File: src/rtl/mips_main_control_pkg.sv
// Shared definitions for the MIPS main control decoder: opcodes, ALUOp
// encodings and the packed control bundle carried into the ID/EX latch.
package mips_main_control_pkg;

  localparam int OP_W    = 6;
  localparam int ALUOP_W = 2;

  localparam logic [OP_W-1:0] OP_RTYPE = 6'b000000;
  localparam logic [OP_W-1:0] OP_LW    = 6'b100011;
  localparam logic [OP_W-1:0] OP_SW    = 6'b101011;
  localparam logic [OP_W-1:0] OP_BEQ   = 6'b000100;
  localparam logic [OP_W-1:0] OP_ADDI  = 6'b001000;

  localparam logic [ALUOP_W-1:0] ALUOP_ADD   = 2'b00;
  localparam logic [ALUOP_W-1:0] ALUOP_SUB   = 2'b01;
  localparam logic [ALUOP_W-1:0] ALUOP_FUNCT = 2'b10;

  typedef struct packed {
    logic               reg_dst;
    logic               alu_src;
    logic               mem_to_reg;
    logic               reg_write;
    logic               mem_read;
    logic               mem_write;
    logic               branch;
    logic [ALUOP_W-1:0] alu_op;
    logic               illegal;
  } ctrl_t;

endpackage

File: src/rtl/mips_ctrl_decode.sv
// Combinational opcode decoder: maps the ID-stage opcode to the control bundle.
// Unlisted opcodes fall through to an all-zero bundle with illegal set.
module mips_ctrl_decode
  import mips_main_control_pkg::*;
(
  input  logic [OP_W-1:0] op_i,
  output ctrl_t           ctrl_o
);

  always_comb begin
    ctrl_o = '0;
    case (op_i)
      OP_RTYPE: begin
        ctrl_o.reg_dst   = 1'b1;
        ctrl_o.reg_write = 1'b1;
        ctrl_o.alu_op    = ALUOP_FUNCT;
      end
      OP_LW: begin
        ctrl_o.alu_src    = 1'b1;
        ctrl_o.mem_to_reg = 1'b1;
        ctrl_o.reg_write  = 1'b1;
        ctrl_o.mem_read   = 1'b1;
        ctrl_o.alu_op     = ALUOP_ADD;
      end
      OP_SW: begin
        // RegDst/MemtoReg are don't-cares for stores; held at 0.
        ctrl_o.alu_src   = 1'b1;
        ctrl_o.mem_write = 1'b1;
        ctrl_o.alu_op    = ALUOP_ADD;
      end
      OP_BEQ: begin
        ctrl_o.branch = 1'b1;
        ctrl_o.alu_op = ALUOP_SUB;
      end
      OP_ADDI: begin
        ctrl_o.alu_src   = 1'b1;
        ctrl_o.reg_write = 1'b1;
        ctrl_o.alu_op    = ALUOP_ADD;
      end
      default: begin
        ctrl_o.illegal = 1'b1;
      end
    endcase
  end

endmodule

File: src/rtl/mips_main_control.sv
// ID-stage main control: decodes the opcode and latches the controls into the
// ID/EX register, with Flush injecting a bubble and rst_n clearing asynchronously.
module mips_main_control
  import mips_main_control_pkg::*;
(
  input  logic               clk,
  input  logic               rst_n,
  input  logic [OP_W-1:0]    Op,
  input  logic               Flush,
  output logic               RegDst,
  output logic               ALUSrc,
  output logic               MemtoReg,
  output logic               RegWrite,
  output logic               MemRead,
  output logic               MemWrite,
  output logic               Branch,
  output logic [ALUOP_W-1:0] ALUOp,
  output logic               Illegal
);

  ctrl_t dec_ctrl;
  ctrl_t ctrl_d;
  ctrl_t ctrl_q;

  mips_ctrl_decode u_decode (
    .op_i   (Op),
    .ctrl_o (dec_ctrl)
  );

  // A flushed slot is a bubble: no write, no memory access, not illegal.
  always_comb begin
    ctrl_d = dec_ctrl;
    if (Flush) begin
      ctrl_d = '0;
    end
  end

  always_ff @(posedge clk or negedge rst_n) begin
    if (!rst_n) begin
      ctrl_q <= '0;
    end else begin
      ctrl_q <= ctrl_d;
    end
  end

  assign RegDst   = ctrl_q.reg_dst;
  assign ALUSrc   = ctrl_q.alu_src;
  assign MemtoReg = ctrl_q.mem_to_reg;
  assign RegWrite = ctrl_q.reg_write;
  assign MemRead  = ctrl_q.mem_read;
  assign MemWrite = ctrl_q.mem_write;
  assign Branch   = ctrl_q.branch;
  assign ALUOp    = ctrl_q.alu_op;
  assign Illegal  = ctrl_q.illegal;

endmodule

File: config.mk
export PLATFORM = asap7
export DESIGN_NAME = mips_main_control
export DESIGN_NICKNAME = d
export VERILOG_FILES = /design/src/rtl/mips_main_control_pkg.sv /design/src/rtl/mips_ctrl_decode.sv /design/src/rtl/mips_main_control.sv
export SDC_FILE = /design/constraint.sdc
export NUM_CORES = 1
export LEC_CHECK = 0
export BUFFER_PORTS_ARGS = -buffer_cell BUFx3_ASAP7_75t_R
export CORE_AREA = 1 1 6.5 6.7
export CORNER = TC
export DETAILED_ROUTE_END_ITERATION = 8
export DIE_AREA = 0 0 7.5 7.7
export PLACE_DENSITY = 0.48
export SETUP_SLACK_MARGIN = 20.0
export SLEW_MARGIN = 15
export SYNTH_ARGS = -nofsm -noshare
export SYNTH_HDL_FRONTEND = slang
export SYNTH_HIERARCHICAL = 1
export SYNTH_MINIMUM_KEEP_SIZE = 0
export SYNTH_SLANG_ARGS = --single-unit
File: constraint.sdc
# times in ps, capacitances in fF
create_clock -name clk -period 130 [get_ports clk]
set_input_delay 13 -clock clk [delete_from_list [all_inputs] [get_ports clk]]
set_output_delay 13 -clock clk [all_outputs]
set_load 0.5 [all_outputs]
==> results of run 1 <==
## worst paths after layout
check | startpoint | end | slack (ps) | depth (start not counted)
setup / recovery | ALUOp[0] | ALUOp[0] | -5 | 2
hold / removal | rst_n | ALUOp[0] | 0.8 | 3
max in group asynchronous | rst_n | MemRead | 113 | 3
min in group clk | Flush | ALUOp[0] | 3 | 3
## metrics by stage
step / hold WS [ps] / util [%] / cells
final: 0.813 / 37.3 / 124
after global routing: 1.22 / 37.3 / 124
after CTS: 0.722 / 36.8 / 124
after detailed placement: 10.8 / 35.5 / 119
after global placement: 10.5 / 35.5 / 119
after floorplan: -8.16 / - / 61
## kinds of logic after synthesis
family          synth area share (%)
simple gates                    27.2
compound gates                  6.29
flops                           52.7
buf+inv                         13.2
other cells                    0.609
## what timing repair did
item	in CTS	in global routing
pin swaps	1	2
resized for setup	0	5
endpoints found under the setup margin	12	12
hold buffers	2	0
hold endpoints to repair	10	0
## placed cells by master (no fill, tap or decap)
| cell type | n |
|---|---|
| BUFx3 | 18 |
| INVx1 | 12 |
| AND2x2 | 11 |
| DFFASRHQNx1 | 10 |
| TIEHIx1 | 10 |
| BUFx2 | 5 |
| BUFx6f | 2 |
| OR4x1 | 2 |
| INVx2 | 2 |
| AND3x4 | 2 |
| INVx4 | 1 |
| BUFx4f | 1 |
| OR3x1 | 1 |
| NOR2x2 | 1 |
| AND3x1 | 1 |
| NOR3x1 | 1 |
| AO21x2 | 1 |
| AO21x1 | 1 |
| AOI21x1 | 1 |
| AOI22x1 | 1 |
## sequential cells by signal, indices dropped and copies added, names as in the netlist
register and count:
MemWrite 1, MemtoReg 1, ALUSrc 1, RegDst 1
ALUOp 2, MemRead 1, Illegal 1, Branch 1
RegWrite 1
## final cells by class
class,instances,area (um^2),share of cell area (%)
Sequential cell,10,3.79,34.5
Multi-Input combinational cell,23,2.51,22.8
Timing Repair Buffer,23,2.13,19.4
Tap cell,40,1.17,10.6
Inverter,15,0.729,6.64
Tie cell,10,0.437,3.98
Clock buffer,3,0.219,1.99
## per-layer routing
layer	up-vias	global-route usage, %
M3	25	4.57
M5	0	3.11
M6	0	0
M1	205	-
M2	209	4.52
M7	-	0
M4	11	0.919
## power by group
| part | internal, mW | switching (mW) | total (mW) |
|---|---|---|---|
| sequential | 0.0534 | 0.000324 | 0.0537 |
| combinational | 0.0143 | 0.0141 | 0.0285 |
| clock | 0.0237 | 0.0263 | 0.0500 |
==> run_results.csv, run 1 <==
group,metric,value,unit
outcome,status,"finished, violations left",
outcome,failed_checks,"negative setup slack",
sta,fin_ws,-5.20,ps
route,routed-wl-m3,45,um
die,io_pins,19,
route,via_count,450,
sta,hold_viol,0,
sta,setup_viol,10,
sta,finalMaxSlewViolations,0,
route,dr.pass1.iters,2,
setup_path,crit_family,"flip-flops",
grt,grt_overflow,0,
final_layout,final_area,11.0,um^2
yosys,ys.flop_type,"DFFASRHQNx1",
final_layout,synthToLayoutAreaGrowth,52.7,%
sta,min_period_over_period,104,%
yosys,synthTopCellsByCount,"12 x INVx1, 11 x AND2x2, 10 x DFFASRHQNx1",
clock_network,clockBufferDepth,2,
die,rows,20,
yosys,syn_area,7.19,um^2
job,max-cap-violations,0,
setup_path,crit_fanout,1,
grt,grt_max_degree,11,
setup_path,crit_slowest_cell,"DFFASRHQNx1",
power,p_per_area,12000,nW/um^2
setup_path,criticalPathCategory,"reg -> out",
grt,grtUsageTotal,2.61,%
yosys,synth_most_common_cell,"INVx1",
sta,period_minus_slack,135,ps
clock_network,clk_pin_slew,17,ps
route,highest_layer,"M5",
route,drt-initial-drc-count,8,
yosys,synth.avg_cell_area,0.138,um^2
setup_path,path_buf_inv,2,
clock_network,postCtsSetupBuffers,0,
yosys,yosysSeqAreaShare,52.7,%
setup_path,worstPathCellList,"INVx1 -> BUFx3",
power,p_total,0.132,mW
clock_network,cts_tree,"built",
route,wirelength,102,um
die,dieArea,57.8,um^2
route,via_per_inst,3.63,
route,drtAntennaViolNets,0,
sta,clock.fmax,7.40,GHz
final_layout,drive_gt1_share,52.4,%
yosys,netlist.area_leader.share,52.7,%
route,drcViolationCount,0,
clock_network,root_buffer,"BUFx2",
sta,rsz0062_at_grt,"yes",
route,wl_m2,36,um
die,start_util,24.4,%
place,post-place-ws,-21.2,ps
yosys,yosysWarnings,33,
power,vdd_ir_drop_max,4.43,mV
setup_path,max_stage_delay,56,ps
min_path,hp-class,"in -> async",
power,total_leakage_power,8.65,nW
sta,setup_tns,-41.6,ps
place,numPortBuffers,18,
place,hpwl,90,um
die,core,29.5,um^2
final_layout,final_nets,95,
grt,grt_pass1_vias,465,
final_layout,fill_cells,164,
grt,grt_pass1_wl,185,um
die,die_w,7.50,um
setup_path,critPathRequiredTime,117,ps
sta,worst_pin_slew,41.7,ps
final_layout,antenna_cells,0,
sta,slew_headroom,87.0,%
route,m4WireLength,8,um
clock_network,h-tree-depth,1,
yosys,ys_async_sr_fraction,100,%
yosys,ys_top_cells_by_area,"DFFASRHQNx1 53%, AND2x2 13%, INVx1 7.3%",
setup_path,critPathLaunchType,"register",
place,gp_congestion,0.457,
die,die_height,7.70,um
yosys,synth_cells,52,
setup_path,cp.arrival,122,ps
setup_path,critPathCaptureType,"primary output",
route,wire_per_inst,0.823,um
place,dpl_cell_area,10.5,um^2
clock_network,cts_sinks,10,
clock_network,numCtsBuffers,3,
yosys,ys_types,18,
yosys,synth.ff_latch_count,10,
yosys,yosys.area.top_type,"DFFASRHQNx1",
(Power assumes the default switching activity.)
==> run 2, diff against run 1 <==
==> constraint.sdc (replaced) <==
# times in ps, capacitances in fF
create_clock -name clk -period 130 [get_ports clk]
set_input_delay 6.5 -clock clk [delete_from_list [all_inputs] [get_ports clk]]
set_output_delay 6.5 -clock clk [all_outputs]
set_load 0.5 [all_outputs]
==> run 2 against run 1 <==
  * The run now ends clean
  * Design area fell by 2.4%
  * Routed wire length down 4.9%
  * Sequential cell count did not move
  * Worst setup slack improved by 7.0 ps
  * Maximum frequency up 5.4%
  * Non-clock buffer count decreased by 1
  * Sequential power is essentially flat
  * Count of clock-buffer cells in the layout did not move
  * Critical path depth unchanged
  * Highest routed layer unchanged
==> run_results.csv, run 2 (synthesized netlist as in run 1, its figures left out) <==
group,metric,value,unit
final_layout,final_nets,94,
clock_network,cts_resized,0,
final_layout,synthToLayoutAreaGrowth,49.1,%
setup_path,crit_fanout,1,
final_layout,largest_reg_flops,2,
clock_network,cts_sinks,10,
sta,setup_viol,0,
clock_network,postCtsSetupBuffers,0,
route,drt-initial-drc-count,15,
sta,setup_tns,0,ps
die,die_height,7.70,um
die,core,29.5,um^2
setup_path,max_stage_delay,56,ps
die,io_pins,19,
route,dr.pass1.iters,2,
die,rows,20,
route,drtAntennaViolNets,0,
power,total_leakage_power,8.21,nW
grt,grtUsageTotal,2.55,%
route,drcViolationCount,0,
min_path,hp-class,"in -> reg",
sta,clock.fmax,7.80,GHz
clock_network,numCtsBuffers,3,
setup_path,worstPathCellList,"INVx1 -> BUFx3",
final_layout,fill_cells,161,
place,gp_congestion,0.457,
sta,finalMaxSlewViolations,0,
setup_path,path_buf_inv,2,
outcome,status,"complete, no violations",
grt,grt_overflow,0,
route,via_per_inst,3.55,
power,p_total,0.130,mW
die,die_w,7.50,um
setup_path,critPathCaptureType,"primary output",
grt,grt_max_degree,11,
die,start_util,24.4,%
setup_path,criticalPathCategory,"reg -> out",
job,max-cap-violations,0,
setup_path,crit_slowest_cell,"DFFASRHQNx1",
sta,min_period_over_period,98.6,%
sta,worst_pin_slew,42.1,ps
clock_network,clk_pin_slew,17,ps
final_layout,drive_gt1_share,51.8,%
power,vdd_ir_drop_max,4.72,mV
final_layout,final_area,10.7,um^2
clock_network,h-tree-depth,1,
clock_network,clockBufferDepth,2,
place,numPortBuffers,18,
clock_network,root_buffer,"BUFx2",
clock_network,cts_tree,"built",
die,dieArea,57.8,um^2
final_layout,postLayoutCoreUtil,36.4,%
sta,rsz0062_at_grt,"yes",
place,dpl_cell_area,10.2,um^2
setup_path,critPathLaunchType,"register",
sta,slew_headroom,86.8,%
setup_path,critPathRequiredTime,124,ps
route,wire_per_inst,0.789,um
setup_path,cp.arrival,122,ps
route,via_count,437,
final_layout,layout_commonest_cell,"BUFx3",
setup_path,crit_family,"flip-flops",
sta,hold_viol,0,
sta,period_minus_slack,128,ps
final_layout,final_cell_mix,"18 x BUFx3, 12 x INVx1, 11 x AND2x2",
place,hpwl,87.1,um
power,p_per_area,12100,nW/um^2
grt,grt_pass1_wl,182,um
route,wirelength,97,um
final_layout,antenna_cells,0,
grt,grt_pass1_vias,481,
[run 2: cell types whose count changed in the layout (fill, tap and decap cells not counted), sizes merged]
cell,delta
BUF,-1
[run 2: layout make-up]
class	count	area (um^2)	share of cell area, %
repair buffers	22	1.87	17.4
inverters	15	0.729	6.80
well taps	40	1.17	10.9
clock buffers	3	0.219	2.04
flip-flops and latches	10	3.79	35.4
tie cells	10	0.437	4.08
multi-input cells	23	2.51	23.4
[run 2: final timing paths]
path | cells past startpoint | endpoint | startpoint
setup / recovery | 2 | ALUOp[0] | ALUOp[0]
min in group asynchronous | 4 | ALUOp[0] | rst_n
hold / removal | 3 | MemWrite | Op[3]
max in group asynchronous | 4 | MemRead | rst_n
[run 2: power breakdown]
part | leakage [nW] | total (mW) | internal (mW) | switching, mW
Clock | 0.205 | 0.0498 | 0.0237 | 0.0261
Sequential | 1.45 | 0.0537 | 0.0534 | 0.000325
Combinational | 6.56 | 0.0262 | 0.0123 | 0.0138
Total | 8.21 | 0.130 | 0.0894 | 0.0403
[run 2: per-layer routing]
metal  wire length, um  global-route usage (%)
M3                  41                    4.46
M5                  12                    3.26
M6                   0                       0
M4                   7                   0.989
M7                   0                       0
M2                  36                    4.14
[run 2: stage by stage]
stage / setup WS, ps / hold WS (ps) / cells
2_1_floorplan: -6.15 / -14.7 / 61
3_3_place_gp: -13.7 / 4.12 / 116
3_5_place_dp: -15.7 / 4.17 / 116
4_1_cts: -0.489 / 4.76 / 123
5_1_grt: -5.63 / 5.38 / 123
6_report: 1.76 / 5.61 / 123
[run 2: timing repair]
action	4_1_cts	5_1_grt
hold buffers	4	0
endpoints found under the hold margin	20	0
setup endpoints to repair	10	10
==> run 3, diff against run 2 <==
--- a/config.mk
+++ b/config.mk
@@ -6,11 +6,11 @@
 export NUM_CORES = 1
 export LEC_CHECK = 0
 export BUFFER_PORTS_ARGS = -buffer_cell BUFx3_ASAP7_75t_R
-export CORE_AREA = 1 1 6.5 6.7
+export CORE_AREA = 1 1 5.2 5.4
 export CORNER = TC
 export DETAILED_ROUTE_END_ITERATION = 8
-export DIE_AREA = 0 0 7.5 7.7
-export PLACE_DENSITY = 0.48
+export DIE_AREA = 0 0 6.2 6.4
+export PLACE_DENSITY = 0.72
 export SETUP_SLACK_MARGIN = 20.0
 export SLEW_MARGIN = 15
 export SYNTH_ARGS = -nofsm -noshare
==> run 3 against run 2 <==
  * Routed wire length down 13%
  * Clock power up 56%
  * Non-clock buffer count up 1
  * Power up 22%
  * Sequential power about the same
  * Cell count down 4.9%
  * Combinational power about the same
  * Largest cell class unchanged
  * Maximum frequency down 0.83%
  * Critical path type unchanged
  * Largest power group is now the clock network
  * Core utilization up 23 points
  * Via count up 3.9%
  * Global-route usage up 0.61 points
==> run_results.csv, run 3 (synthesized netlist as in run 1, its figures left out) <==
group,metric,value,unit
setup_path,worstPathCellList,"INVx1 -> BUFx3",
power,pwr-share-clk,49.2,%
power,p_per_area,14700,nW/um^2
final_layout,antenna_cells,0,
place,numPortBuffers,18,
sta,fin_ws,0.690,ps
clock_network,clockBufferDepth,2,
power,p_total,0.158,mW
sta,slew_headroom,87.1,%
route,drtAntennaViolNets,0,
route,wl_m2,23,um
die,start_util,40.0,%
setup_path,crit_fanout,1,
power,vdd_ir_drop_max,6.23,mV
sta,worst_pin_slew,41.3,ps
power,internal_power,0.115,mW
min_path,min_path_cells,3,
sta,finalMaxSlewViolations,0,
final_layout,drive_gt1_share,52.9,%
power,total_leakage_power,8.61,nW
place,gp_congestion,0.473,
final_layout,final_nets,95,
route,highest_layer,"M5",
clock_network,cts_resized,0,
power,combPwrFrac,16.8,%
final_layout,synthToLayoutAreaGrowth,49.5,%
setup_path,criticalPathCategory,"reg -> out",
route,drcViolationCount,0,
power,p_sw,0.0426,mW
min_path,hold_end,"MemWrite",
setup_path,cp.arrival,123,ps
route,via_count,454,
die,die_w,6.20,um
power,seqPwrFrac,34.0,%
setup_path,critPathLaunchType,"register",
setup_path,crit_family,"flip-flops",
final_layout,largest_reg_flops,2,
clock_network,postCtsSetupBuffers,0,
die,io_pins,19,
sta,min_period_over_period,99.5,%
route,dr.pass1.iters,2,
route,drt-initial-drc-count,2,
sta,rsz0062_at_grt,"yes",
setup_path,max_stage_delay,57,ps
clock_network,cts_tree,"built",
route,wirelength,84,um
clock_network,clk_pin_slew,18,ps
clock_network,numCtsBuffers,3,
place,hpwl,78.2,um
job,max-cap-violations,0,
grt,grt_pass1_wl,153,um
sta,holdWs,3.28,ps
die,rows,16,
place,dpl_cell_area,10.1,um^2
die,core,18.0,um^2
grt,grtUsageTotal,3.15,%
sta,period_minus_slack,129,ps
die,dieArea,39.7,um^2
route,via_per_inst,3.88,
min_path,min-delay-start,"Op[3]",
clock_network,h-tree-depth,1,
clock_network,cts_sinks,10,
sta,setup_viol,0,
place,post-place-ws,-14.2,ps
route,wire_per_inst,0.718,um
route,m4WireLength,18,um
final_layout,final_cell_mix,"19 x BUFx3, 12 x INVx1, 11 x AND2x2",
setup_path,crit_slowest_cell,"DFFASRHQNx1",
power,sw_frac_of_total,27.0,%
grt,grt_pass1_vias,457,
die,die_height,6.40,um
setup_path,path_buf_inv,2,
setup_path,critPathRequiredTime,124,ps
final_layout,layout_commonest_cell,"BUFx3",
final_layout,postLayoutCoreUtil,59.8,%
final_layout,final_area,10.7,um^2
setup_path,critPathCaptureType,"primary output",
route,routed-wl-m3,36,um
min_path,hp-class,"in -> reg",
sta,clock.fmax,7.73,GHz
sta,hold_viol,0,
clock_network,root_buffer,"BUFx2",
final_layout,fill_cells,109,
outcome,status,"complete, no violations",
grt,grt_overflow,0,
grt,grt_max_degree,11,
-- run 3: timing repair --
action / CTS / global route
hold buffers: 4 / 0
endpoints found under the setup margin: 10 / 10
hold endpoints to repair: 20 / 0
-- run 3: tightest hold or removal path, cell delays in order --
cell and delay (ps):
BUFx3 18, AND3x1 15, AND2x2 17
-- run 3: stage by stage --
step	std cells	setup TNS, ps
global placement	109	-51.8
detailed placement	109	-53.9
finish	117	0
global route	117	-37.0
CTS	117	-1.40
floorplan	61	-9.57
-- run 3: area by class of cell --
type	count	area (um^2)	share of cell area [%]
Tap cell	32	0.933	8.68
Inverter	15	0.729	6.78
Multi-Input combinational cell	23	2.51	23.3
Clock buffer	4	0.394	3.66
Sequential cell	10	3.79	35.3
Timing Repair Buffer	23	1.95	18.2
Tie cell	10	0.437	4.07
-- run 3: per-layer routing --
layer | track usage [%] | up-vias
M1 | - | 206
M2 | 3.87 | 215
M3 | 6.02 | 26
M4 | 2.61 | 7
M5 | 3.24 | 0
M6 | 0 | 0
M7 | 0 | -
-- run 3: worst max path at each step --
stage / startpoint / endpoint / slack, ps / cells after the start
after floorplan: Op[1] / Branch / -6 / 5
after global placement: Op[1] / ALUOp[0] / -13 / 5
after detailed placement: Op[1] / Branch / -14 / 5
after CTS: ALUOp[1] / ALUOp[1] / -0.7 / 2
after global routing: ALUOp[0] / ALUOp[0] / -5 / 2
final: ALUOp[0] / ALUOp[0] / 0.7 / 2
-- run 3: power groups by stage --
stage          clock, mW  sequential (mW)  combinational (mW)
4_1_cts           0.0788           0.0536              0.0267
6_report          0.0776           0.0536              0.0265
2_1_floorplan          0           0.0550              0.0113
5_1_grt           0.0816           0.0536              0.0282
3_3_place_gp           0           0.0550              0.0245
3_5_place_dp           0           0.0550              0.0247
